### src/rtl/hall98_sequencer.sv
// rtl/hall98_sequencer.sv - instruction store and fetch/issue sequencer for the hall98 datapath
module hall98_sequencer #(
  parameter int PROG_DEPTH = 16,
  parameter int ADDR_W     = 4
) (
  input  logic              iclock,
  input  logic              irst_n,
  input  logic              start,
  input  logic              load_en,
  input  logic [ADDR_W-1:0] load_addr,
  input  logic [39:0]       load_data,
  output logic              sw1,
  output logic              sw2,
  output logic              flag,
  output logic [31:0]       re,
  output logic [31:0]       n,
  output logic              issue,
  output logic              busy,
  output logic              done,
  output logic [ADDR_W-1:0] pc,
  output logic              err,
  output logic [7:0]        icount
);

  typedef enum logic [1:0] {
    S_IDLE  = 2'd0,
    S_FETCH = 2'd1,
    S_ISSUE = 2'd2,
    S_DONE  = 2'd3
  } state_t;

  localparam logic [ADDR_W-1:0] LAST_PC = ADDR_W'(PROG_DEPTH - 1);

  state_t            state_q, state_d;
  logic [ADDR_W-1:0] pc_q, pc_d;
  logic [39:0]       ir_q, ir_d;
  logic              err_q, err_d;
  logic [7:0]        icount_q, icount_d;
  logic              sw1_q, sw1_d;
  logic              sw2_q, sw2_d;
  logic              flag_q, flag_d;
  logic [31:0]       re_q, re_d;
  logic [31:0]       n_q, n_d;
  logic              issue_q, issue_d;
  logic              store_we;
  logic [39:0]       store_q [PROG_DEPTH];
  logic [3:0]        ir_reg;
  logic              reg_ok;

  assign ir_reg = ir_q[35:32];
  assign reg_ok = (ir_reg != 4'd0) && (ir_reg <= 4'd4);

  always_comb begin
    state_d  = state_q;
    pc_d     = pc_q;
    ir_d     = ir_q;
    err_d    = err_q;
    icount_d = icount_q;
    sw1_d    = 1'b0;
    sw2_d    = 1'b0;
    flag_d   = 1'b1;
    re_d     = 32'd0;
    n_d      = 32'd0;
    issue_d  = 1'b0;
    store_we = 1'b0;
    case (state_q)
      S_IDLE, S_DONE: begin
        // A load always wins over a simultaneous start.
        if (load_en) begin
          store_we = 1'b1;
        end else if (start) begin
          pc_d     = '0;
          err_d    = 1'b0;
          icount_d = 8'd0;
          state_d  = S_FETCH;
        end
      end
      S_FETCH: begin
        ir_d    = store_q[pc_q];
        state_d = S_ISSUE;
      end
      S_ISSUE: begin
        if (ir_q[36]) begin
          state_d = S_DONE;
        end else begin
          if (!reg_ok) begin
            err_d = 1'b1;
          end else begin
            sw1_d   = ir_q[39];
            sw2_d   = ir_q[38];
            flag_d  = ir_q[37];
            re_d    = {28'd0, ir_reg};
            n_d     = ir_q[31:0];
            issue_d = 1'b1;
            if (icount_q != 8'hFF) icount_d = icount_q + 8'd1;
          end
          if (pc_q == LAST_PC) begin
            state_d = S_DONE;
          end else begin
            pc_d    = pc_q + ADDR_W'(1);
            state_d = S_FETCH;
          end
        end
      end
      default: state_d = S_IDLE;
    endcase
  end

  always_ff @(posedge iclock or negedge irst_n) begin
    if (!irst_n) begin
      state_q  <= S_IDLE;
      pc_q     <= '0;
      ir_q     <= 40'd0;
      err_q    <= 1'b0;
      icount_q <= 8'd0;
      sw1_q    <= 1'b0;
      sw2_q    <= 1'b0;
      flag_q   <= 1'b1;
      re_q     <= 32'd0;
      n_q      <= 32'd0;
      issue_q  <= 1'b0;
    end else begin
      state_q  <= state_d;
      pc_q     <= pc_d;
      ir_q     <= ir_d;
      err_q    <= err_d;
      icount_q <= icount_d;
      sw1_q    <= sw1_d;
      sw2_q    <= sw2_d;
      flag_q   <= flag_d;
      re_q     <= re_d;
      n_q      <= n_d;
      issue_q  <= issue_d;
    end
  end

  // Program store survives reset so a host can reload only what changed.
  always_ff @(posedge iclock) begin
    if (store_we) store_q[load_addr] <= load_data;
  end

  assign sw1    = sw1_q;
  assign sw2    = sw2_q;
  assign flag   = flag_q;
  assign re     = re_q;
  assign n      = n_q;
  assign issue  = issue_q;
  assign busy   = (state_q == S_FETCH) || (state_q == S_ISSUE);
  assign done   = (state_q == S_DONE);
  assign pc     = pc_q;
  assign err    = err_q;
  assign icount = icount_q;

endmodule

### config.mk
export PLATFORM = asap7
export DESIGN_NAME = hall98_sequencer
export DESIGN_NICKNAME = d
export VERILOG_FILES = /design/src/rtl/hall98_sequencer.sv
export SDC_FILE = /design/constraint.sdc
export NUM_CORES = 1
export LEC_CHECK = 0
export ABC_CLOCK_PERIOD_IN_PS = 325
export BUFFER_PORTS_ARGS = -buffer_cell BUFx2_ASAP7_75t_R
export CAP_MARGIN = 5
export CORE_MARGIN = 0.75
export CORE_UTILIZATION = 56
export CORNER = TC
export CTS_CLUSTER_DIAMETER = 15
export DETAILED_ROUTE_END_ITERATION = 12
export HOLD_SLACK_MARGIN = 6.0
export PLACE_DENSITY = 0.78
export REMOVE_ABC_BUFFERS = 1
export SLEW_MARGIN = 20
export SYNTH_ARGS = -nofsm -noshare
export SYNTH_HDL_FRONTEND = slang
export SYNTH_SLANG_ARGS = --single-unit
### constraint.sdc
# times in ps, capacitances in fF
create_clock -name iclock -period 325 [get_ports iclock]
set_clock_uncertainty 5 [all_clocks]
set_input_delay 32.5 -clock iclock [delete_from_list [all_inputs] [get_ports iclock]]
set_output_delay 32.5 -clock iclock [all_outputs]
set_load 10 [all_outputs]
Word level (Yosys, flattened, before mapping):

Memories as Yosys holds them, arrays and structs flattened. A register that Yosys moved wholly into a read port is not among the register bits.
Index checks and enable logic that the tools add are counted.
W data, S select, Z words.

* memory bits (writable): 640
* output and inout bits: 83
* memories: 1
* register bits: 83
* word-level logic and storage cells: 80
* bits of input ports: 48

Memories
* store_q: words 16, width 40, rd ports 1, clocked after memory_dff 1, wr ports 1, RTL line 46 `logic [39:0] store_q [PROG_DEPTH];`

* muxes and demuxes: 43
* equal/unequal tests: 12
* add/sub/neg operators: 2
* reduce and logical (&&, ||, !) cells: 11
* magnitude comparators: 1

Operator list (count)
* $mux W32: 3
* $mux W8: 5
* $mux W4: 7
* $mux W1: 20
* $pmux W8 S2: 1
* $ne A2 B2 Y1 const B: 7
* $reduce_and A5 Y1: 2
* $add A8 B1 Y8 const B: 1
* $mux W2: 4
* $ne A8 B8 Y1 const B: 1
* $pmux W4 S2: 1
* $pmux W2 S3: 1
* $reduce_and A6 Y1: 1
* $add A4 B1 Y4 const B: 1
* $eq A2 B2 Y1 const B: 2
* $eq A4 B4 Y1 const B: 1
* $le A4 B3 Y1 const B: 1
* $reduce_bool A4 Y1: 1
* $eq A2 B1 Y1 const B: 1
* $logic_not A2 Y1: 1
* $pmux W1 S2: 1
* $reduce_and A2 Y1: 1
* $reduce_bool A2 Y1: 1
* $reduce_or A2 Y1: 1
* other kinds (3): 3

Depth between registers and ports, before layout:

Gate-level depths: netlist of run 1.

* word-level depth: 5
* gate-level depth with buffers: 9
* depth with buffers taken out: 6

Least setup slack after synthesis of run 1:

OpenSTA, ideal clock, no wires.

* path type: reg2reg
* start point: register state_q[0]
* end point: memory store_q[1][39]
* data required time: 302.0 ps
* arrival: 325.0 ps
* cell stages (with the launch flop): 10
* clock period less this slack: 348.0 ps
* setup time: 18.0 ps
* slack: -23.0 ps
* path buffers: 3
* cell sequence: DFFASRHQNx1 -> BUFx6f -> XNOR2x1 -> INVx3 -> OR4x2 -> OR3x1 -> BUFx6f -> BUFx12f -> NAND2x1 -> OA21x2

* word-level cells in the longest chain between the ends: 5
* elaborated cells on any way between the ends: 6
* classes of those cells: 1 x eq/ne; 3 x mux; 2 x reduce/logical

RTL lines
* start: declaration: RTL line 34 `state_t state_q, state_d;`
* start signal: assignment: RTL line 123 `state_q <= state_d;`
* $eq A2 B2 Y1 or $logic_not A2 Y1 (tied branches): RTL line 66 `case (state_q)`
* $reduce_or A2 Y1 *: RTL line 66
* $mux W1 *: RTL line 66
* $mux W1 *: RTL line 139 `if (store_we) store_q[load_addr] <= load_data;`
* $mux W1 (not written as such) *: RTL line 139
* end: declaration: RTL line 46

Every way passes the cells marked *; elsewhere a longest branch is shown, timed or not.

Final worst setup path of run 1:

* start point: register state_q[1]
* end point: memory store_q[14][6]

The elaborated chain is that of the path after synthesis.

==> impl_results.md, run 1 <==
- Register-to-Register Path Depth: 7
- Fraction of layout instances using a drive strength above 1: 0.277
- Worst Slack Setup Final: -15.3 ps
- Hold slack: 9.57 ps
- GP Congestion: 0.556
- # setup viols final: 32
- Routed WL per cell: 2.52 µm
- Post-Syn Area per Cell: 0.137 µm²
- Std-Cell Rows: 107
- Finished Cell Area: 524 µm²
- Synth Warn #: 1
- Hpwl dp: 5.83 mm
- Violations in the final reports: negative setup slack
- Sink Count: 734
- Most numerous cell in the Yosys netlist: DFFHQNx1
- Nets: 3724
- First-pass GRT wire length: 15.0 mm
- Synth async-reset ratio: 0.128
- Final Non-Filler Cells: 3976
- Top cell type's share of synthesized area: 0.392
- Relative slew slack: 0.449
- 1st-pass router iterations: 4
- Max Root-Sink Buffers: 3
- P_sw: 0.00456 W
- Ant. Diodes: 0
- Synth-to-Final Area Change: 10.1%
- Die W: 30.7 µm
- Status: finished, violations left
- Critical path launch point type: flip-flop
- Max Fanout on Critical Path: 56
- Max-cap viol count: 0
- # port buffers: 101
- Unrepaired setup endpoints after global routing: true
- Worst path arrival time: 423 ps
- Clk slew on worst S/H paths: 24 ps
- Die Span Y: 30.7 µm
- Pint: 0.00905 W
- Crit path capture type: flip-flop
- Post-Place Cell Area: 487 µm²
- CTS HTree Levels: 2
- Static leakage: 440 nW
- Post-synthesis register bit count: 734
- Total gr overflow: 0
- Clock Tree Root: BUFx8
- Seq pwr share: 0.435
- Clock share of power: 0.146
- Die Area: 940 µm²
- Fmax: 2940 MHz
- Max-slew violations: 0
- Mapped Cells: 3477
- Net Sw Frac: 0.335
- Largest net degree at the start of global routing: 65
- Worst skew pair latency: 100 ps
- Worst-margin pin slew: 176 ps
- I/O Pins: 131
- Period minus WS final: 340 ps
- Power Density: 26000 nW/µm²
- Most area-consuming cells after synthesis: DFFHQNx1 (39%), NOR2x1 (11%), AO21x1 (11%)
- Via/cell ratio: 7.89
- Most common flop cell mapped by yosys: DFFHQNx1
- Hold Crit Depth: 4
- Filler Cell Count: 4272
- Hold crit path type: primary input to flip-flop
- Netlist cell types: 36
- Vias in the first global route: 27600
- Peak supply drop: 9.39 mV
- Tcrit/Tclk final: 1.05
- Post-synth top cells: DFFHQNx1 (640), NOR2x1 (612), AO21x1 (578)
- Tot GR Track Use: 0.124
- Netlist Area Pre-Place: 476 µm²
- Seq/Total Area, Yosys: 0.467
- Starting Density: 0.566
- Total number of vias: 31400
- Synth area leader: DFFHQNx1
- CTS tree: done
- Critical path required time: 407 ps
- CTS Buf Count: 40
- Initial drt markers: 872
- Final Hold Viols: 0
- Kind of critical path: flip-flop to flip-flop
- Placed Cells: 3747
- TNS Setup: -267 ps
- Combinational Power Share: 0.419
- Core Area: 841 µm²
- # DRC: 0
- Final wirelength: 10.0 mm
- Pre-CTS setup slack: 3.61 ps
- Post-route ant nets: 0
## critical path, stage by stage, from the launching register on
cell and delay (ps):
DFFASRHQNx1 66, XNOR2x1 32, BUFx3 29, AND4x2 42
AND3x2 38, BUFx24 31, NOR2x1 23, AO21x1 26
## area by class of cell
| cell class | instances | area, µm² | share of cell area |
|---|---|---|---|
| clock buffer | 58 | 15.4 | 0.0293 |
| clock inverter | 16 | 2.06 | 0.00392 |
| inverter | 68 | 3.16 | 0.00604 |
| multi-input combinational | 2337 | 227 | 0.434 |
| sequential | 734 | 222 | 0.424 |
| tap | 268 | 7.81 | 0.0149 |
| tie | 123 | 5.38 | 0.0103 |
| timing repair buffer | 372 | 40.6 | 0.0775 |
## sequential cells by signal, summed over array words and instances (netlist names)
| name | cells |
|---|---|
| state_q | 2 |
| ir_q | 40 |
| re | 3 |
| issue | 1 |
| pc | 4 |
| sw1 | 1 |
| err | 1 |
| icount | 8 |
| store_q | 640 |
| n | 32 |
| sw2 | 1 |
| flag | 1 |
## what timing repair did
| action | in CTS | in global routing |
|---|---|---|
| endpoints found under the hold margin | 700 | 12 |
| gates resized for setup | 19 | 132 |
| setup buffers | 3 | 13 |
| endpoints found under the setup margin | 61 | 257 |
| pin swaps | 0 | 39 |
| hold buffers | 115 | 6 |
| gates cloned | 2 | 16 |
## layout by cell type, fill, tap and decap left out, types with 20 or more instances in the layout
master and n:
AND2x2 274, AND2x4 38, AND4x1 43, AO21x1 578, AOI21x1 278, BUFx10 20, BUFx16f 42, BUFx2 223
BUFx3 48, BUFx6f 52, DFFASRHQNx1 94, DFFHQNx1 640, INVx1 65, NAND2x1 183, NOR2x1 609, OA211x2 42
OA21x2 116, OA222x2 80, OR3x1 48, TIEHIx1 94, TIELOx1 29
## cell families (layout without fill, tap and decap cells)
| logic type | after synthesis | after routing | synth area share |
|---|---|---|---|
| AOI/OAI and AO/OA | 1105 | 1105 | 0.243 |
| xor gates and xnor gates | 2 | 2 | 0.000705 |
| buffers and inverters | 404 | 514 | 0.0604 |
| DFF | 734 | 734 | 0.467 |
| other | 2 | 123 | 0.000184 |
| and+or+nand+nor | 1230 | 1230 | 0.229 |
## path summary, 6_finish.rpt
kind / start / endpoint / slack, ps
max: state_q[1] / store_q[14][6] / -15
min: load_data[37] / store_q[12][37] / 10
max reg2reg: state_q[1] / store_q[14][6] / -15
min reg2reg: ir_q[14] / n[14] / 52
max in group asynchronous: irst_n / flag / 215
min in group asynchronous: irst_n / n[14] / 16
## power by group through the flow
stage	combinational [W]	clock, W	sequential [W]
2_1_floorplan	0.00381	0	0.00594
3_3_place_gp	0.00524	0	0.00600
3_5_place_dp	0.00530	0	0.00599
4_1_cts	0.00539	0.00199	0.00591
5_1_grt	0.00595	0.00206	0.00599
6_report	0.00570	0.00198	0.00592
## per-stage QoR
step	utilization	power [W]
floorplan	-	0.00975
global placement	0.579	0.0112
detailed placement	0.579	0.0113
CTS	0.612	0.0133
global route	0.623	0.0140
finish	0.623	0.0136
## routing by layer
| layer | up-vias | routed length (µm) | track usage |
|---|---|---|---|
| M1 | 11900 | - | - |
| M2 | 17400 | 3930 | 0.322 |
| M3 | 1910 | 4750 | 0.246 |
| M4 | 148 | 1220 | 0.0216 |
| M5 | 0 | 146 | 0.0148 |
| M6 | 0 | 0 | 0 |
| M7 | - | 0 | 0 |
Note: power is estimated with default switching activity, not from simulation.
==> inputs of run 2 (changes only) <==
- CORE_ASPECT_RATIO: unset -> 0.5
- CORE_UTILIZATION: 56 -> 25
- PLACE_DENSITY: 0.78 -> unset
==> impl_results.md, run 2 (synthesized netlist as in run 1, its figures left out) <==
- Final Hold Viols: 0 (unchanged)
- Max-cap viol count: 0 (unchanged)
- Worst skew pair latency: 90 ps (was 100 ps)
- 1st-pass router iterations: 4 (unchanged)
- Nets: 3763 (was 3724)
- Power Density: 26200 nW/µm² (was 26000 nW/µm²)
- Largest net degree at the start of global routing: 53 (was 65)
- Period minus WS final: 335 ps (was 340 ps)
- Peak supply drop: 8.58 mV (was 9.39 mV)
- Register-to-Register Path Depth: 7 (unchanged)
- Core Area: 1900 µm² (was 841 µm²)
- Hpwl dp: 7.02 mm (was 5.83 mm)
- Die Area: 2040 µm² (was 940 µm²)
- Fmax: 2980 MHz (was 2940 MHz)
- Final wirelength: 11.5 mm (was 10.0 mm)
- Crit path capture type: flip-flop (unchanged)
- Initial drt markers: 828 (was 872)
- CTS Buf Count: 41 (was 40)
- Clk slew on worst S/H paths: 26 ps (was 24 ps)
- WL M3: 5.72 mm (was 4.75 mm)
- Kind of critical path: flip-flop to flip-flop (unchanged)
- First-pass GRT wire length: 16.6 mm (was 15.0 mm)
- Clock Tree Root: BUFx16f (was BUFx8)
- Unrepaired setup endpoints after global routing: true (unchanged)
- Die Span Y: 32.4 µm (was 30.7 µm)
- CP startpoint: state_q[0] (was state_q[1])
- Most common cell after layout, fill and taps aside: DFFHQNx1 (unchanged)
- Violations in the final reports: negative setup slack (unchanged)
- Filler Cell Count: 7868 (was 4272)
- Worst Slack Setup Final: -10.2 ps (was -15.3 ps)
- Hold slack: 11.0 ps (was 9.57 ps)
- Register Area: 222 µm² (unchanged)
- Max Root-Sink Buffers: 3 (unchanged)
- Launch point of the worst hold path: load_data[11] (was load_data[37])
- Total number of vias: 31900 (was 31400)
- TNS Setup: -593 ps (was -267 ps)
- Area occupied by multi-input gates: 227 µm² (about the same)
- Die W: 63.2 µm (was 30.7 µm)
- CTS HTree Levels: 2 (unchanged)
- WL M2: 4.65 mm (was 3.93 mm)
- Crit path cell chain: XNOR2x1, INVx3, OR4x2, OR3x2, BUFx6f, NAND2x1, OA21x2 (was XNOR2x1, BUFx3, AND4x2, AND3x2, BUFx24, NOR2x1, AO21x1)
- Worst-margin pin slew: 145 ps (was 176 ps)
- Most flops, register: store_q (unchanged)
- Tot GR Track Use: 0.0640 (was 0.124)
- Status: finished, violations left (unchanged)
- Ant. Diodes: 0 (unchanged)
- Slowest CP cell: DFFASRHQNx1 (unchanged)
- Synth-to-Final Area Change: 13.0% (was 10.1%)
- CTS tree: done (unchanged)
- Static leakage: 468 nW (was 440 nW)
- # port buffers: 101 (unchanged)
- WL M4: 836 µm (was 1.22 mm)
- Post-route ant nets: 0 (unchanged)
- Hold crit path type: primary input to flip-flop (unchanged)
- Fraction of layout instances using a drive strength above 1: 0.290 (was 0.277)
- Total gr overflow: 0 (unchanged)
- Sink Count: 734 (unchanged)
- Vias in the first global route: 28500 (was 27600)
- Via/cell ratio: 7.79 (was 7.89)
- Routed WL per cell: 2.81 µm (was 2.52 µm)
- RR Startpoint: state_q[0] (was state_q[1])
- Relative slew slack: 0.548 (was 0.449)
- # setup viols final: 143 (was 32)
- # DRC: 0 (unchanged)
- Worst path arrival time: 401 ps (was 423 ps)
- Most frequent cells in the layout: DFFHQNx1 (640), NOR2x1 (600), AO21x1 (578), AND2x2 (304), AOI21x1 (278) (was DFFHQNx1 (640), NOR2x1 (609), AO21x1 (578), AOI21x1 (278), AND2x2 (274))
- CP max stage delay: 69 ps (was 66 ps)
- Critical path launch point type: flip-flop (unchanged)
- Max-slew violations: 0 (unchanged)
- I/O Pins: 131 (unchanged)
- Hold Crit Depth: 3 (was 4)
- Std-Cell Rows: 114 (was 107)
- Max Fanout on Critical Path: 20 (was 56)
- GP Congestion: 0.544 (was 0.556)
- Tcrit/Tclk final: 1.03 (was 1.05)
- Starting Density: 0.251 (was 0.566)
- Critical path required time: 391 ps (was 407 ps)
- Flip-flop count of the largest register, all copies and words added: 640 (unchanged)
run 2: cell types whose count changed in the layout (fill, tap and decap cells not counted), moves of 7 or more:
| cell | previous run | this run |
|---|---|---|
| BUFx24 | 6 | 47 |
| AND2x2 | 274 | 304 |
| NAND2x2 | 0 | 13 |
| NOR2x1 | 609 | 600 |
| NOR2x2 | 4 | 13 |
| BUFx4f | 12 | 21 |
| BUFx12f | 19 | 26 |
| AND2x4 | 38 | 8 |
| NAND2x1 | 183 | 170 |
| BUFx2 | 223 | 213 |
| BUFx6f | 52 | 66 |
| BUFx16f | 42 | 12 |
| BUFx3 | 48 | 72 |
run 2: worst paths after layout:
path | slack (ps) | endpoint
setup / recovery | -10 | store_q[1][21]
hold / removal | 11 | store_q[11][11]
setup reg to reg | -10 | store_q[1][21]
hold reg to reg | 52 | n[26]
max in group asynchronous | 190 | flag
min in group asynchronous | 24 | n[24]
run 2: report_power, final:
| part | internal [W] | switching (W) | total (W) |
|---|---|---|---|
| combinational | 0.00313 | 0.00264 | 0.00578 |
| clock | 0.00144 | 0.000966 | 0.00240 |
| sequential | 0.00493 | 0.00101 | 0.00594 |
| total | 0.00950 | 0.00462 | 0.0141 |
run 2: worst max-delay path, delay by kind of cell (launching register included):
family / cells / cell delay, ps
compound gates: 1 / 24
xor+xnor: 1 / 34
buf+inv: 2 / 41
flops: 1 / 69
simple gates: 3 / 123
run 2: routing by layer:
layer  track usage  share of wire
M2           0.154           0.40
M6               0              0
M3           0.136           0.50
M7               0              0
M5          0.0113          0.024
M4         0.00732          0.073
run 2: what timing repair did:
item	CTS	global route
gates resized for setup	10	137
endpoints found under the hold margin	678	0
hold buffers	103	0
setup endpoints to repair	21	441
setup buffers	0	18
cloned	0	16
pin swaps	0	22
run 2: layout make-up:
cell class,count,area share
flip-flops and latches,734,0.413
clock buffers,66,0.0391
well taps,344,0.0187
multi-input cells,2337,0.422
tie cells,123,0.0100
repair buffers,410,0.0887
inverters,68,0.00596
clock inverters,8,0.00187
run 2: metrics by stage:
stage | instance area (µm²) | utilization | setup WS [ps] | cells | power [W]
after floorplan | 455 | - | -3525 | 3262 | 0.00975
after global placement | 497 | 0.262 | 0.714 | 3880 | 0.0115
after detailed placement | 497 | 0.262 | 3.66 | 3880 | 0.0115
after CTS | 526 | 0.277 | -1.59 | 4056 | 0.0139
after global routing | 538 | 0.283 | -12.7 | 4090 | 0.0145
final | 538 | 0.283 | -10.2 | 4090 | 0.0141
